===== src/rtl/hc4e_pkg.sv =====
// Shared HC4e definitions: ALU op codes and nibble sequencer state encodings.
package hc4e_pkg;

  localparam logic [2:0] ALU_ADD  = 3'b011;
  localparam logic [2:0] ALU_XOR  = 3'b100;
  localparam logic [2:0] ALU_PASS = 3'b111;

  typedef enum logic [1:0] {
    SEQ_IDLE = 2'd0,
    SEQ_RUN  = 2'd1,
    SEQ_DONE = 2'd2
  } seq_state_e;

endpackage


===== src/rtl/nibble_seq_if.sv =====
// Request, result and ALU-side signals of the nibble sequencer.
interface nibble_seq_if #(
  parameter int unsigned NIBBLES = 2
);
  logic                   start_valid;
  logic                   start_ready;
  logic [2:0]             op_sel;
  logic [4*NIBBLES-1:0]   op_a;
  logic [4*NIBBLES-1:0]   op_b;
  logic                   carry_init;
  logic [3:0]             alu_a;
  logic [3:0]             alu_b;
  logic [2:0]             alu_sel;
  logic                   alu_cin;
  logic [3:0]             alu_out;
  logic                   alu_cout;
  logic                   res_valid;
  logic                   res_ready;
  logic [4*NIBBLES-1:0]   result;
  logic                   res_carry;
  logic                   res_zero;

  modport master (
    input  start_valid, op_sel, op_a, op_b, carry_init, alu_out, alu_cout, res_ready,
    output start_ready, alu_a, alu_b, alu_sel, alu_cin, res_valid, result, res_carry, res_zero
  );

  modport slave (
    output start_valid, op_sel, op_a, op_b, carry_init, alu_out, alu_cout, res_ready,
    input  start_ready, alu_a, alu_b, alu_sel, alu_cin, res_valid, result, res_carry, res_zero
  );
endinterface


===== src/rtl/nibble_seq.sv =====
// Issues a 4*NIBBLES-bit operation to a 4-bit ALU one nibble per cycle, LSB first,
// chaining carry between nibbles and returning the assembled result.
module nibble_seq
  import hc4e_pkg::*;
#(
  parameter int unsigned NIBBLES = 2
) (
  input  logic           clk,
  input  logic           rst_n,
  nibble_seq_if.master   bus
);

  localparam int unsigned W  = 4 * NIBBLES;
  localparam int unsigned IW = (NIBBLES > 1) ? $clog2(NIBBLES) : 1;
  localparam logic [IW-1:0] LAST = IW'(NIBBLES - 1);

  seq_state_e    state, state_nx;
  logic [IW-1:0] idx;
  logic          carry_q;
  logic [W-1:0]  result_q;
  logic [W-1:0]  a_q;
  logic [W-1:0]  b_q;
  logic [2:0]    sel_q;
  logic          cinit_q;

  always_ff @(posedge clk or negedge rst_n) begin
    if (!rst_n) state <= SEQ_IDLE;
    else        state <= state_nx;
  end

  always_comb begin
    state_nx = state;
    unique case (state)
      SEQ_IDLE: if (bus.start_valid) state_nx = SEQ_RUN;
      SEQ_RUN:  if (idx == LAST)     state_nx = SEQ_DONE;
      SEQ_DONE: if (bus.res_ready)   state_nx = SEQ_IDLE;
      default:                       state_nx = SEQ_IDLE;
    endcase
  end

  always_ff @(posedge clk or negedge rst_n) begin
    if (!rst_n) begin
      idx      <= '0;
      carry_q  <= 1'b0;
      result_q <= '0;
      a_q      <= '0;
      b_q      <= '0;
      sel_q    <= '0;
      cinit_q  <= 1'b0;
    end else begin
      unique case (state)
        SEQ_IDLE: begin
          if (bus.start_valid) begin
            a_q      <= bus.op_a;
            b_q      <= bus.op_b;
            sel_q    <= bus.op_sel;
            cinit_q  <= bus.carry_init;
            result_q <= '0;
            idx      <= '0;
          end
        end
        SEQ_RUN: begin
          result_q[{idx, 2'b00} +: 4] <= bus.alu_out;
          carry_q                     <= bus.alu_cout;
          if (idx != LAST) idx <= idx + IW'(1);
        end
        default: ;
      endcase
    end
  end

  // ALU inputs are only live in RUN so an idle ALU sees constant zeros.
  always_comb begin
    bus.alu_a   = '0;
    bus.alu_b   = '0;
    bus.alu_sel = '0;
    bus.alu_cin = 1'b0;
    if (state == SEQ_RUN) begin
      bus.alu_a   = a_q[{idx, 2'b00} +: 4];
      bus.alu_b   = b_q[{idx, 2'b00} +: 4];
      bus.alu_sel = sel_q;
      bus.alu_cin = (idx == '0) ? cinit_q : carry_q;
    end
  end

  always_comb begin
    bus.start_ready = (state == SEQ_IDLE);
    bus.res_valid   = (state == SEQ_DONE);
    bus.result      = result_q;
    bus.res_carry   = carry_q;
    bus.res_zero    = (result_q == '0);
  end

endmodule


===== src/flat_wrapper.sv =====
// flat-port wrapper written by rule: the top's interface ports become plain ports
module nibble_seq_flat import hc4e_pkg::*;
#(
  parameter int unsigned NIBBLES = 2
)
  (clk, rst_n, bus_start_valid, bus_op_sel, bus_op_a, bus_op_b, bus_carry_init, bus_alu_out, bus_alu_cout, bus_res_ready, bus_start_ready, bus_alu_a, bus_alu_b, bus_alu_sel, bus_alu_cin, bus_res_valid, bus_result, bus_res_carry, bus_res_zero);
  nibble_seq_if #(.NIBBLES(NIBBLES)) bus_i ();
  input  logic clk;
  input  logic rst_n;
  input wire logic [$bits(bus_i.start_valid)-1:0] bus_start_valid;
  input wire logic [$bits(bus_i.op_sel)-1:0] bus_op_sel;
  input wire logic [$bits(bus_i.op_a)-1:0] bus_op_a;
  input wire logic [$bits(bus_i.op_b)-1:0] bus_op_b;
  input wire logic [$bits(bus_i.carry_init)-1:0] bus_carry_init;
  input wire logic [$bits(bus_i.alu_out)-1:0] bus_alu_out;
  input wire logic [$bits(bus_i.alu_cout)-1:0] bus_alu_cout;
  input wire logic [$bits(bus_i.res_ready)-1:0] bus_res_ready;
  output wire logic [$bits(bus_i.start_ready)-1:0] bus_start_ready;
  output wire logic [$bits(bus_i.alu_a)-1:0] bus_alu_a;
  output wire logic [$bits(bus_i.alu_b)-1:0] bus_alu_b;
  output wire logic [$bits(bus_i.alu_sel)-1:0] bus_alu_sel;
  output wire logic [$bits(bus_i.alu_cin)-1:0] bus_alu_cin;
  output wire logic [$bits(bus_i.res_valid)-1:0] bus_res_valid;
  output wire logic [$bits(bus_i.result)-1:0] bus_result;
  output wire logic [$bits(bus_i.res_carry)-1:0] bus_res_carry;
  output wire logic [$bits(bus_i.res_zero)-1:0] bus_res_zero;
  assign bus_i.start_valid = bus_start_valid;
  assign bus_i.op_sel = bus_op_sel;
  assign bus_i.op_a = bus_op_a;
  assign bus_i.op_b = bus_op_b;
  assign bus_i.carry_init = bus_carry_init;
  assign bus_i.alu_out = bus_alu_out;
  assign bus_i.alu_cout = bus_alu_cout;
  assign bus_i.res_ready = bus_res_ready;
  assign bus_start_ready = bus_i.start_ready;
  assign bus_alu_a = bus_i.alu_a;
  assign bus_alu_b = bus_i.alu_b;
  assign bus_alu_sel = bus_i.alu_sel;
  assign bus_alu_cin = bus_i.alu_cin;
  assign bus_res_valid = bus_i.res_valid;
  assign bus_result = bus_i.result;
  assign bus_res_carry = bus_i.res_carry;
  assign bus_res_zero = bus_i.res_zero;
  nibble_seq #(.NIBBLES(NIBBLES)) u_core (.clk(clk), .rst_n(rst_n), .bus(bus_i));
endmodule

===== config.mk =====
export PLATFORM = asap7
export DESIGN_NAME = nibble_seq_flat
export DESIGN_NICKNAME = d
export VERILOG_FILES = /design/src/rtl/hc4e_pkg.sv /design/src/rtl/nibble_seq_if.sv /design/src/rtl/nibble_seq.sv /design/src/flat_wrapper.sv
export SDC_FILE = /design/constraint.sdc
export NUM_CORES = 1
export LEC_CHECK = 0
export BUFFER_PORTS_ARGS = -buffer_cell BUFx2_ASAP7_75t_R
export CORE_MARGIN = 3
export CORE_UTILIZATION = 40
export CORNER = BC
export DETAILED_ROUTE_END_ITERATION = 10
export PLACE_DENSITY_LB_ADDON = 0.1
export SYNTH_ARGS = -nofsm -noshare
export SYNTH_HDL_FRONTEND = slang
export SYNTH_SLANG_ARGS = --single-unit

===== constraint.sdc =====
# times in ps, capacitances in fF
create_clock -name clk -period 270 [get_ports clk]
set_clock_uncertainty 10 [all_clocks]
set_input_delay 54 -clock clk [delete_from_list [all_inputs] [get_ports clk]]
set_output_delay 54 -clock clk [all_outputs]
set_load 5 [all_outputs]

# ---- Word-level counts from Yosys, hierarchy flattened
# Cells that the tools add are included.
# W data, S select, Z words.
dict set report word_totals {
  regBits 32
  inputBits 29
  out_inout_bits 24
  wordCells 40
}
dict set report classes {
  addsub 2
  eq_ne 5
  shifts 4
  muxes 15
  reduce_logical 6
}
# op n
set op_table {}
lappend op_table {{$pmux W8 S2} 1}
lappend op_table {{$shiftx A8 B4 Y4} 2}
lappend op_table {{$bwmux W8} 1}
lappend op_table {{$logic_not A8 Y1} 1}
lappend op_table {{$mux W4} 2}
lappend op_table {{$mux W8} 1}
lappend op_table {{$shift A4 B5 Y8 const A} 1}
lappend op_table {{$shiftx A4 B5 Y8} 1}
lappend op_table {{$mux W2} 3}
lappend op_table {{$pmux W2 S3} 1}
lappend op_table {{$neg A3 Y5} 1}
lappend op_table {{$mux W1} 4}
lappend op_table {{$ne A2 B2 Y1 const B} 2}
lappend op_table {{$reduce_and A2 Y1} 2}
lappend op_table {{$mux W3} 1}
lappend op_table {{$reduce_and A3 Y1} 1}
lappend op_table {{$eq A2 B1 Y1 const B} 1}
lappend op_table {{$eq A2 B2 Y1 const B} 1}
lappend op_table {{$logic_not A2 Y1} 1}
lappend op_table {{$ne A2 B1 Y1 const B} 1}
lappend op_table {{$pmux W1 S2} 1}
lappend op_table {{$reduce_bool A2 Y1} 1}
lappend op_table {{$add A1 B1 Y1 const B} 1}

# ---- Depth between registers and ports, before layout
# Gate-level depths: netlist (run 1).
dict set report depth {
  depth_word 4
  ltp_mapped 5
}

# ---- Least setup slack after synthesis (run 1)
# Ideal clock, no wire load.
dict set report synth_timing {
  path_kind {register -> output}
  from {reg u_core.idx}
  to {out bus_alu_a[0]}
  arrival_time_ps 135.8
  setup_slack_ps 70.2
  path_stages_with_launch 5
  path_cell_list {DFFASRHQNx1 -> INVx2 -> OR3x1 -> BUFx3 -> OAI22x1}
}
dict set report synth_between {
  elab_chain_cells 2
}
# element line
set synth_rtl {}
lappend synth_rtl {{from (decl)} nibble_seq.sv:18} ;# logic [IW-1:0] idx;
lappend synth_rtl {{from (signal assigned)} nibble_seq.sv:65} ;# if (idx != LAST) idx <= idx + IW'(1);
lappend synth_rtl {{$shiftx A8 B4 Y4} nibble_seq.sv:79} ;# bus.alu_a = a_q[{idx, 2'b00} +: 4];
lappend synth_rtl {{$mux W4} nibble_seq.sv:78} ;# if (state == SEQ_RUN) begin
lappend synth_rtl {{to (decl)} flat_wrapper.sv:19} ;# output wire logic [$bits(bus_i.alu_a)-1:0] bus_alu_a;
# Every way passes these cells.

# ---- Final worst setup path (run 1)
dict set report layout_timing {
  from {reg u_core.idx}
  to {out bus_alu_b[2]}
}
dict set report layout_between {
  elab_chain_cells 2
}
# element line
set layout_rtl {}
lappend layout_rtl {{$shiftx A8 B4 Y4} nibble_seq.sv:80} ;# bus.alu_b = b_q[{idx, 2'b00} +: 4];
lappend layout_rtl {{$mux W4} nibble_seq.sv:78}
lappend layout_rtl {{to (decl)} flat_wrapper.sv:20} ;# output wire logic [$bits(bus_i.alu_b)-1:0] bus_alu_b;
# Every way passes these cells.

==> impl_metrics.csv, run 1 <==
group,metric,value,unit
cells_and_area,area_delta_synth_final,29.0,%
placed_design,placed_cells,263,
logic_synthesis,yosysWarningCount,1,
timing,final_max_slew_viol_count,0,
power_and_ir_drop,power_frac_clock,11.4,%
detailed_routing,vias,1560,
clock_network,clockBufferDepth,2,
cells_and_area,drive_gt1_share,42.5,%
cells_and_area,fill_cells,273,
detailed_routing,first_pass_iters,2,
logic_synthesis,synth-seq-area-share,54.4,%
die,fp-row-count,26,
power_and_ir_drop,report.power.total,0.000952,W
clock_network,cts_resized,1,
critical_path,end_kind,"output pin",
power_and_ir_drop,combPwrFrac,51.5,%
power_and_ir_drop,seq_power_share,37.1,%
logic_synthesis,synth_ff_type,"DFFASRHQNx1",
logic_synthesis,yosys.area.top_type,"DFFASRHQNx1",
cells_and_area,final_area,28.8,um2
placed_design,port_buffers,52,
status,outcome,"finished, final reports clean",
logic_synthesis,synth_top_area_share,54.4,%
detailed_routing,dr_wl_m4,104,um
clock_network,cts_hold_buf,0,
critical_path,path_class,"reg -> out",
timing,worstMarginPinSlew,106,ps
cells_and_area,diodes,0,
die,die_y,13.5,um
clock_network,path_clk_slew,21,ps
clock_network,clockRootBuffer,"BUFx2",
power_and_ir_drop,internal-power,0.000547,W
run,cap_violations,0,
power_and_ir_drop,power_switching,0.000404,W
global_route,grt_max_degree,41,
detailed_routing,detail-route-antenna-nets,0,
cells_and_area,nets,247,
detailed_routing,wl_m2,172,um
cells_and_area,final_cell_count_no_fill,271,
critical_path,arrival,194,ps
logic_synthesis,yosysUniqueCellTypes,25,
timing,setup_viol,0,
detailed_routing,drt_iter0_markers,23,
logic_synthesis,synth_area_leaders,"DFFASRHQNx1 54%, AO21x2 9.2%, NOR2x1 9.0%, OAI22x1 5.9%, AO32x1 4.2%",
global_route,grt_overflow,0,
global_route,grt_pass1_vias,1530,
timing,fmax,3.88,GHz
placed_design,gp_congestion,0.540,
logic_synthesis,ys_seq_elements,32,
placed_design,place_area,28.1,um2
clock_network,numCtsBuffers,5,
timing,fin_tns_setup,0,ps
logic_synthesis,ys_top_cells_by_count,"32 x DFFASRHQNx1, 23 x NOR2x1, 20 x AO21x2",
global_route,grt_first_pass_wirelength,821,um
power_and_ir_drop,powerDensity,33100,mW/mm2
detailed_routing,routedWlPerCell,2.00,um
clock_network,cts_max_level,2,
clock_network,worstSkewPairLatency,36,ps
die,die_area,181,um2
timing,fin_crit_sh,95.5,%
die,start_util,42.9,%
logic_synthesis,synth.most_common_cell,"DFFASRHQNx1",
detailed_routing,via_per_inst,5.76,
hold_path,hold_class,"in -> reg",
global_route,grt_use_total,3.64,%
logic_synthesis,synthCells,133,
logic_synthesis,avgSynthCellArea,0.168,um2
logic_synthesis,async_reset_ff_share,100,%
die,coreArea,51.9,um2
power_and_ir_drop,ir_drop,4.88,mV
timing,slew_headroom,66.9,%
die,ioPinCount,53,
timing,hold_slack,19.7,ps
logic_synthesis,netlist_area,22.3,um2
clock_network,cts_sinks,32,
clock_network,cts_setup_buffers,0,
critical_path,cp.required,206,ps
timing,fin_crit,258,ps
timing,final_hold_viol_count,0,
power_and_ir_drop,cellLeakagePower,11.9,nW
critical_path,crit_path_max_fanout,9,
power_and_ir_drop,p_sw_share,42.5,%
clock_network,cts_tree,"done",
timing,rsz0062_at_grt,"no",
detailed_routing,drc,0,
critical_path,start_kind,"register",
placed_design,dp.final_hpwl,436,um
detailed_routing,m3_length,230,um
detailed_routing,drt_wl_total,543,um
die,dieWidth,13.5,um
==> metal layers <==
layer  global-route usage, %  part of all wire, %
M2                      6.72                   32
M3                      6.37                   42
M4                      3.45                   19
M5                      1.53                  6.4
M6                         0                    0
M7                         0                    0
==> cell usage in the layout (no fill, tap or decap), drive strengths merged <==
cell type and count:
BUF 63, DFFASRHQN 32, TIEHI 32, NOR2 23, AO21 22, INV 14
OAI22 9, AO32 8, AND2 3, NAND2 2, OR3 2, AND3 2
AND4 1, AND5 1, OR2 1, NAND3 1, OA21 1, OA31 1
AO22 1
==> sequential cells by signal (all words and copies together), names as in the netlist <==
| register | count |
|---|---|
| u_core.a_q | 8 |
| u_core.state | 2 |
| u_core.sel_q | 3 |
| u_core.b_q | 8 |
| u_core.cinit_q | 1 |
| u_core.bus.result | 8 |
| u_core.bus.res_carry | 1 |
| u_core.idx | 1 |
==> metrics by stage <==
step | setup WS (ps) | utilization [%]
after floorplan | 70.2 | -
after global placement | 43.6 | 54.0
after detailed placement | 41.9 | 54.0
after CTS | 10.1 | 55.4
after global routing | 3.51 | 55.4
final | 12.3 | 55.4
==> power groups by stage <==
stage	Sequential (W)	Combinational, W	Clock [W]
final	0.000353	0.000490	0.000108
after global routing	0.000358	0.000514	0.000115
after CTS	0.000353	0.000497	0.000111
after detailed placement	0.000359	0.000496	0
after global placement	0.000357	0.000490	0
after floorplan	0.000353	0.000418	0
==> path summary, 6_finish.rpt <==
path                                      start                   end  slack (ps)  depth (start not counted)
max                                  u_core.idx          bus_alu_b[2]          12                          4
min                                 bus_op_a[2]         u_core.a_q[2]          20                          2
max reg2reg                     u_core.state[1]         u_core.a_q[1]          88                          3
min reg2reg                u_core.bus.result[6]  u_core.bus.result[6]          40                          2
max in group asynchronous                 rst_n  u_core.bus.result[7]         204                          1
min in group asynchronous                 rst_n       u_core.sel_q[0]          22                          1
==> cell type report <==
class | count | area, um2 | area share, %
sequential | 32 | 12.1 | 42.2
multi-input combinational | 78 | 8.31 | 28.9
timing repair buffer | 55 | 4.05 | 14.1
tap | 52 | 1.52 | 5.27
tie | 32 | 1.40 | 4.87
clock buffer | 8 | 0.685 | 2.38
inverter | 14 | 0.656 | 2.28
==> worst max-delay path, stage by stage (launching register included) <==
cell and delay, ps:
DFFASRHQNx1 47, INVx2 14, OR3x1 51, OAI22x1 19, BUFx2 23
==> cell families (layout without fill, tap and decap cells) <==
logic type / count (synthesis) / count (layout) / synth area share (%)
AO/OA/AOI/OAI: 42 / 42 / 22.0
AND/OR/NAND/NOR: 36 / 36 / 15.2
other: 1 / 32 / 0.196
flip-flops: 32 / 32 / 54.4
buffers and inverters: 22 / 77 / 8.18
Note: power is estimated with default switching activity, not from simulation.
==> inputs of run 2 (changes only) <==
--- a/config.mk
+++ b/config.mk
@@ -5,12 +5,15 @@
 export SDC_FILE = /design/constraint.sdc
 export NUM_CORES = 1
 export LEC_CHECK = 0
+export ABC_AREA = 1
 export BUFFER_PORTS_ARGS = -buffer_cell BUFx2_ASAP7_75t_R
 export CORE_MARGIN = 3
 export CORE_UTILIZATION = 40
 export CORNER = BC
+export CTS_CLUSTER_DIAMETER = 25
 export DETAILED_ROUTE_END_ITERATION = 10
 export PLACE_DENSITY_LB_ADDON = 0.1
+export SLEW_MARGIN = 20
 export SYNTH_ARGS = -nofsm -noshare
 export SYNTH_HDL_FRONTEND = slang
 export SYNTH_SLANG_ARGS = --single-unit
==> run 2 against run 1 <==
Utilization increased by 0.089 points. Global-route usage decreased by 0.070 points. Final area increased by 7.8%. Cell count increased by 4.4%. Power increased by 18%. Combinational power increased by 24%. First-iteration DRC count increased by 26%. Critical path depth unchanged. Sequential cell count unchanged. Synthesized area increased by 7.4%. Synthesized cell count increased by 5.3%.
==> impl_metrics.csv, run 2 <==
group,metric,value,unit
power_and_ir_drop,seq_power_share,36.0,%
power_and_ir_drop,internal-power,0.000578,W
cells_and_area,diodes,0,
placed_design,gp_congestion,0.528,
clock_network,cts_max_level,2,
logic_synthesis,synth.most_common_cell,"DFFASRHQNx1",
die,start_util,42.8,%
global_route,grt_busiest_layer,"M3",
timing,worstMarginPinSlew,112,ps
placed_design,place_ws,48.0,ps
die,dieWidth,13.7,um
die,die_area,189,um2
timing,slew_headroom,65.1,%
global_route,m4_usage,2.86,%
critical_path,r2r_start,"u_core.state[0]",
placed_design,dp.final_hpwl,455,um
critical_path,reg2reg_slack,81,ps
detailed_routing,detail-route-antenna-nets,0,
detailed_routing,wl_m2,176,um
hold_path,hold_start,"bus_op_b[3]",
global_route,grt_first_pass_wirelength,856,um
timing,setup_slack,8.73,ps
die,die_y,13.7,um
cells_and_area,final_area,31.0,um2
critical_path,cp-startpoint,"u_core.state[0]",
power_and_ir_drop,powerDensity,36200,mW/mm2
power_and_ir_drop,cellLeakagePower,13.3,nW
logic_synthesis,synth_top_area_share,50.7,%
placed_design,port_buffers,52,
logic_synthesis,yosysWarningCount,1,
power_and_ir_drop,combPwrFrac,54.4,%
timing,fin_crit_sh,96.8,%
clock_network,numCtsBuffers,5,
logic_synthesis,async_reset_ff_share,100,%
global_route,grt_max_degree,43,
logic_synthesis,synth_ff_type,"DFFASRHQNx1",
cells_and_area,layout_commonest_cell,"BUFx2",
logic_synthesis,synth_area_leaders,"DFFASRHQNx1 51%, AOI21x1 9.7%, NOR2x1 8.4%, OAI22x1 5.5%, NAND3x1 5.4%",
detailed_routing,dr_wl_m4,70,um
power_and_ir_drop,power_frac_clock,9.7,%
hold_path,hold_class,"in -> reg",
global_route,grt_overflow,0,
timing,rsz0062_at_grt,"no",
critical_path,crit_path_max_fanout,10,
detailed_routing,vias,1589,
hold_path,whs_path_depth,3,
logic_synthesis,avgSynthCellArea,0.171,um2
timing,final_max_slew_viol_count,0,
logic_synthesis,ys_top_cells_by_count,"32 x DFFASRHQNx1, 23 x NOR2x1, 20 x AOI21x1",
clock_network,worstSkewPairLatency,36,ps
critical_path,reg2reg_depth,4,
critical_path,cp.required,206,ps
detailed_routing,first_pass_iters,2,
power_and_ir_drop,power_switching,0.000543,W
timing,fmax,3.83,GHz
cells_and_area,area_delta_synth_final,29.5,%
detailed_routing,drt_iter0_markers,29,
cells_and_area,nets,257,
critical_path,path_class,"reg -> out",
logic_synthesis,netlist_area,23.9,um2
status,outcome,"finished, final reports clean",
die,fp-row-count,27,
power_and_ir_drop,p_sw_share,48.4,%
die,coreArea,55.9,um2
clock_network,cts_tree,"done",
clock_network,cts_sinks,32,
clock_network,clockBufferDepth,2,
run,cap_violations,0,
clock_network,clockRootBuffer,"BUFx2",
die,ioPinCount,53,
detailed_routing,m3_length,250,um
placed_design,place_area,30.1,um2
logic_synthesis,ys_seq_elements,32,
logic_synthesis,synthCells,140,
global_route,use_m2,5.92,%
detailed_routing,routedWlPerCell,1.94,um
timing,final_hold_viol_count,0,
timing,fin_crit,261,ps
cells_and_area,drive_gt1_share,32.3,%
cells_and_area,layout_common_cells,"59 x BUFx2, 32 x DFFASRHQNx1, 32 x TIEHIx1",
critical_path,r2r_end,"u_core.b_q[4]",
logic_synthesis,synth-seq-area-share,50.7,%
clock_network,path_clk_slew,21,ps
detailed_routing,drt_wl_total,550,um
cells_and_area,final_core_util,55.5,%
critical_path,end_kind,"output pin",
global_route,grt_use_total,3.57,%
clock_network,cts_resized,0,
global_route,m3_usage,6.73,%
detailed_routing,drc,0,
logic_synthesis,yosysUniqueCellTypes,19,
critical_path,start_kind,"register",
power_and_ir_drop,ir_drop,5.72,mV
hold_path,min_to,"u_core.b_q[3]",
timing,fin_tns_setup,0,ps
logic_synthesis,yosys.area.top_type,"DFFASRHQNx1",
detailed_routing,via_per_inst,5.61,
timing,setup_viol,0,
global_route,grt_pass1_vias,1605,
critical_path,arrival,197,ps
-- run 2: cell types whose count changed after synthesis, sizes merged, moves of 8 or more --
cell,previous run,this run
AO21,22,2
AOI21,0,20
NAND3,1,11
AO32,8,0
OAI21,0,8
-- run 2: cells by family after synthesis --
logic type             synth area share [%]
buffers and inverters                  7.06
AND/OR/NAND/NOR                        21.7
flip-flops                             50.7
other                                 0.183
AO/OA/AOI/OAI                          20.4
-- run 2: metrics by stage --
step           hold slack, ps  total power (W)  cells
3_5_place_dp             30.2          0.00102    273
2_1_floorplan            27.1         0.000890    171
5_1_grt                  14.3          0.00116    283
4_1_cts                  15.8          0.00112    281
3_3_place_gp             29.3          0.00101    273
6_report                 17.0          0.00112    283
-- run 2: worst max-delay path by stage --
stage	end	slack, ps
floorplan	bus_alu_a[0]	74
global placement	bus_alu_a[1]	51
detailed placement	bus_alu_a[2]	48
CTS	bus_alu_a[1]	4
global route	bus_alu_a[2]	1
finish	bus_alu_a[2]	9
-- run 2: power groups by stage --
stage / clock network, W / registers (W) / logic [W]
4_1_cts: 0.000111 / 0.000416 / 0.000596
6_report: 0.000108 / 0.000403 / 0.000609
5_1_grt: 0.000116 / 0.000410 / 0.000638
2_1_floorplan: 0 / 0.000395 / 0.000495
3_3_place_gp: 0 / 0.000418 / 0.000590
3_5_place_dp: 0 / 0.000422 / 0.000595
-- run 2: area by class of cell --
cell class	instances	area, um2
fill	320	24.9
clock buffer	8	0.685
timing repair buffer	57	4.34
tie	32	1.40
inverter	16	0.787
tap	54	1.57
sequential	32	12.1
multi-input combinational	84	10.1
-- run 2: what timing repair did --
action | 4_1_cts | 5_1_grt
setup buffers | 0 | 2
endpoints found under the setup margin | 0 | 7
hold buffers | 0 | 0
-- run 2: metal layers --
metal	vias to the layer above	part of all wire [%]
M7	-	0
M6	0	0
M5	0	9.6
M4	35	13
M3	70	45
M2	880	32
M1	604	-
-- run 2: critical path, stage by stage (launching register included) --
cell and delay, ps:
DFFASRHQNx1 65, INVx4 17, NAND3x2 31, OAI22x1 16, BUFx2 23
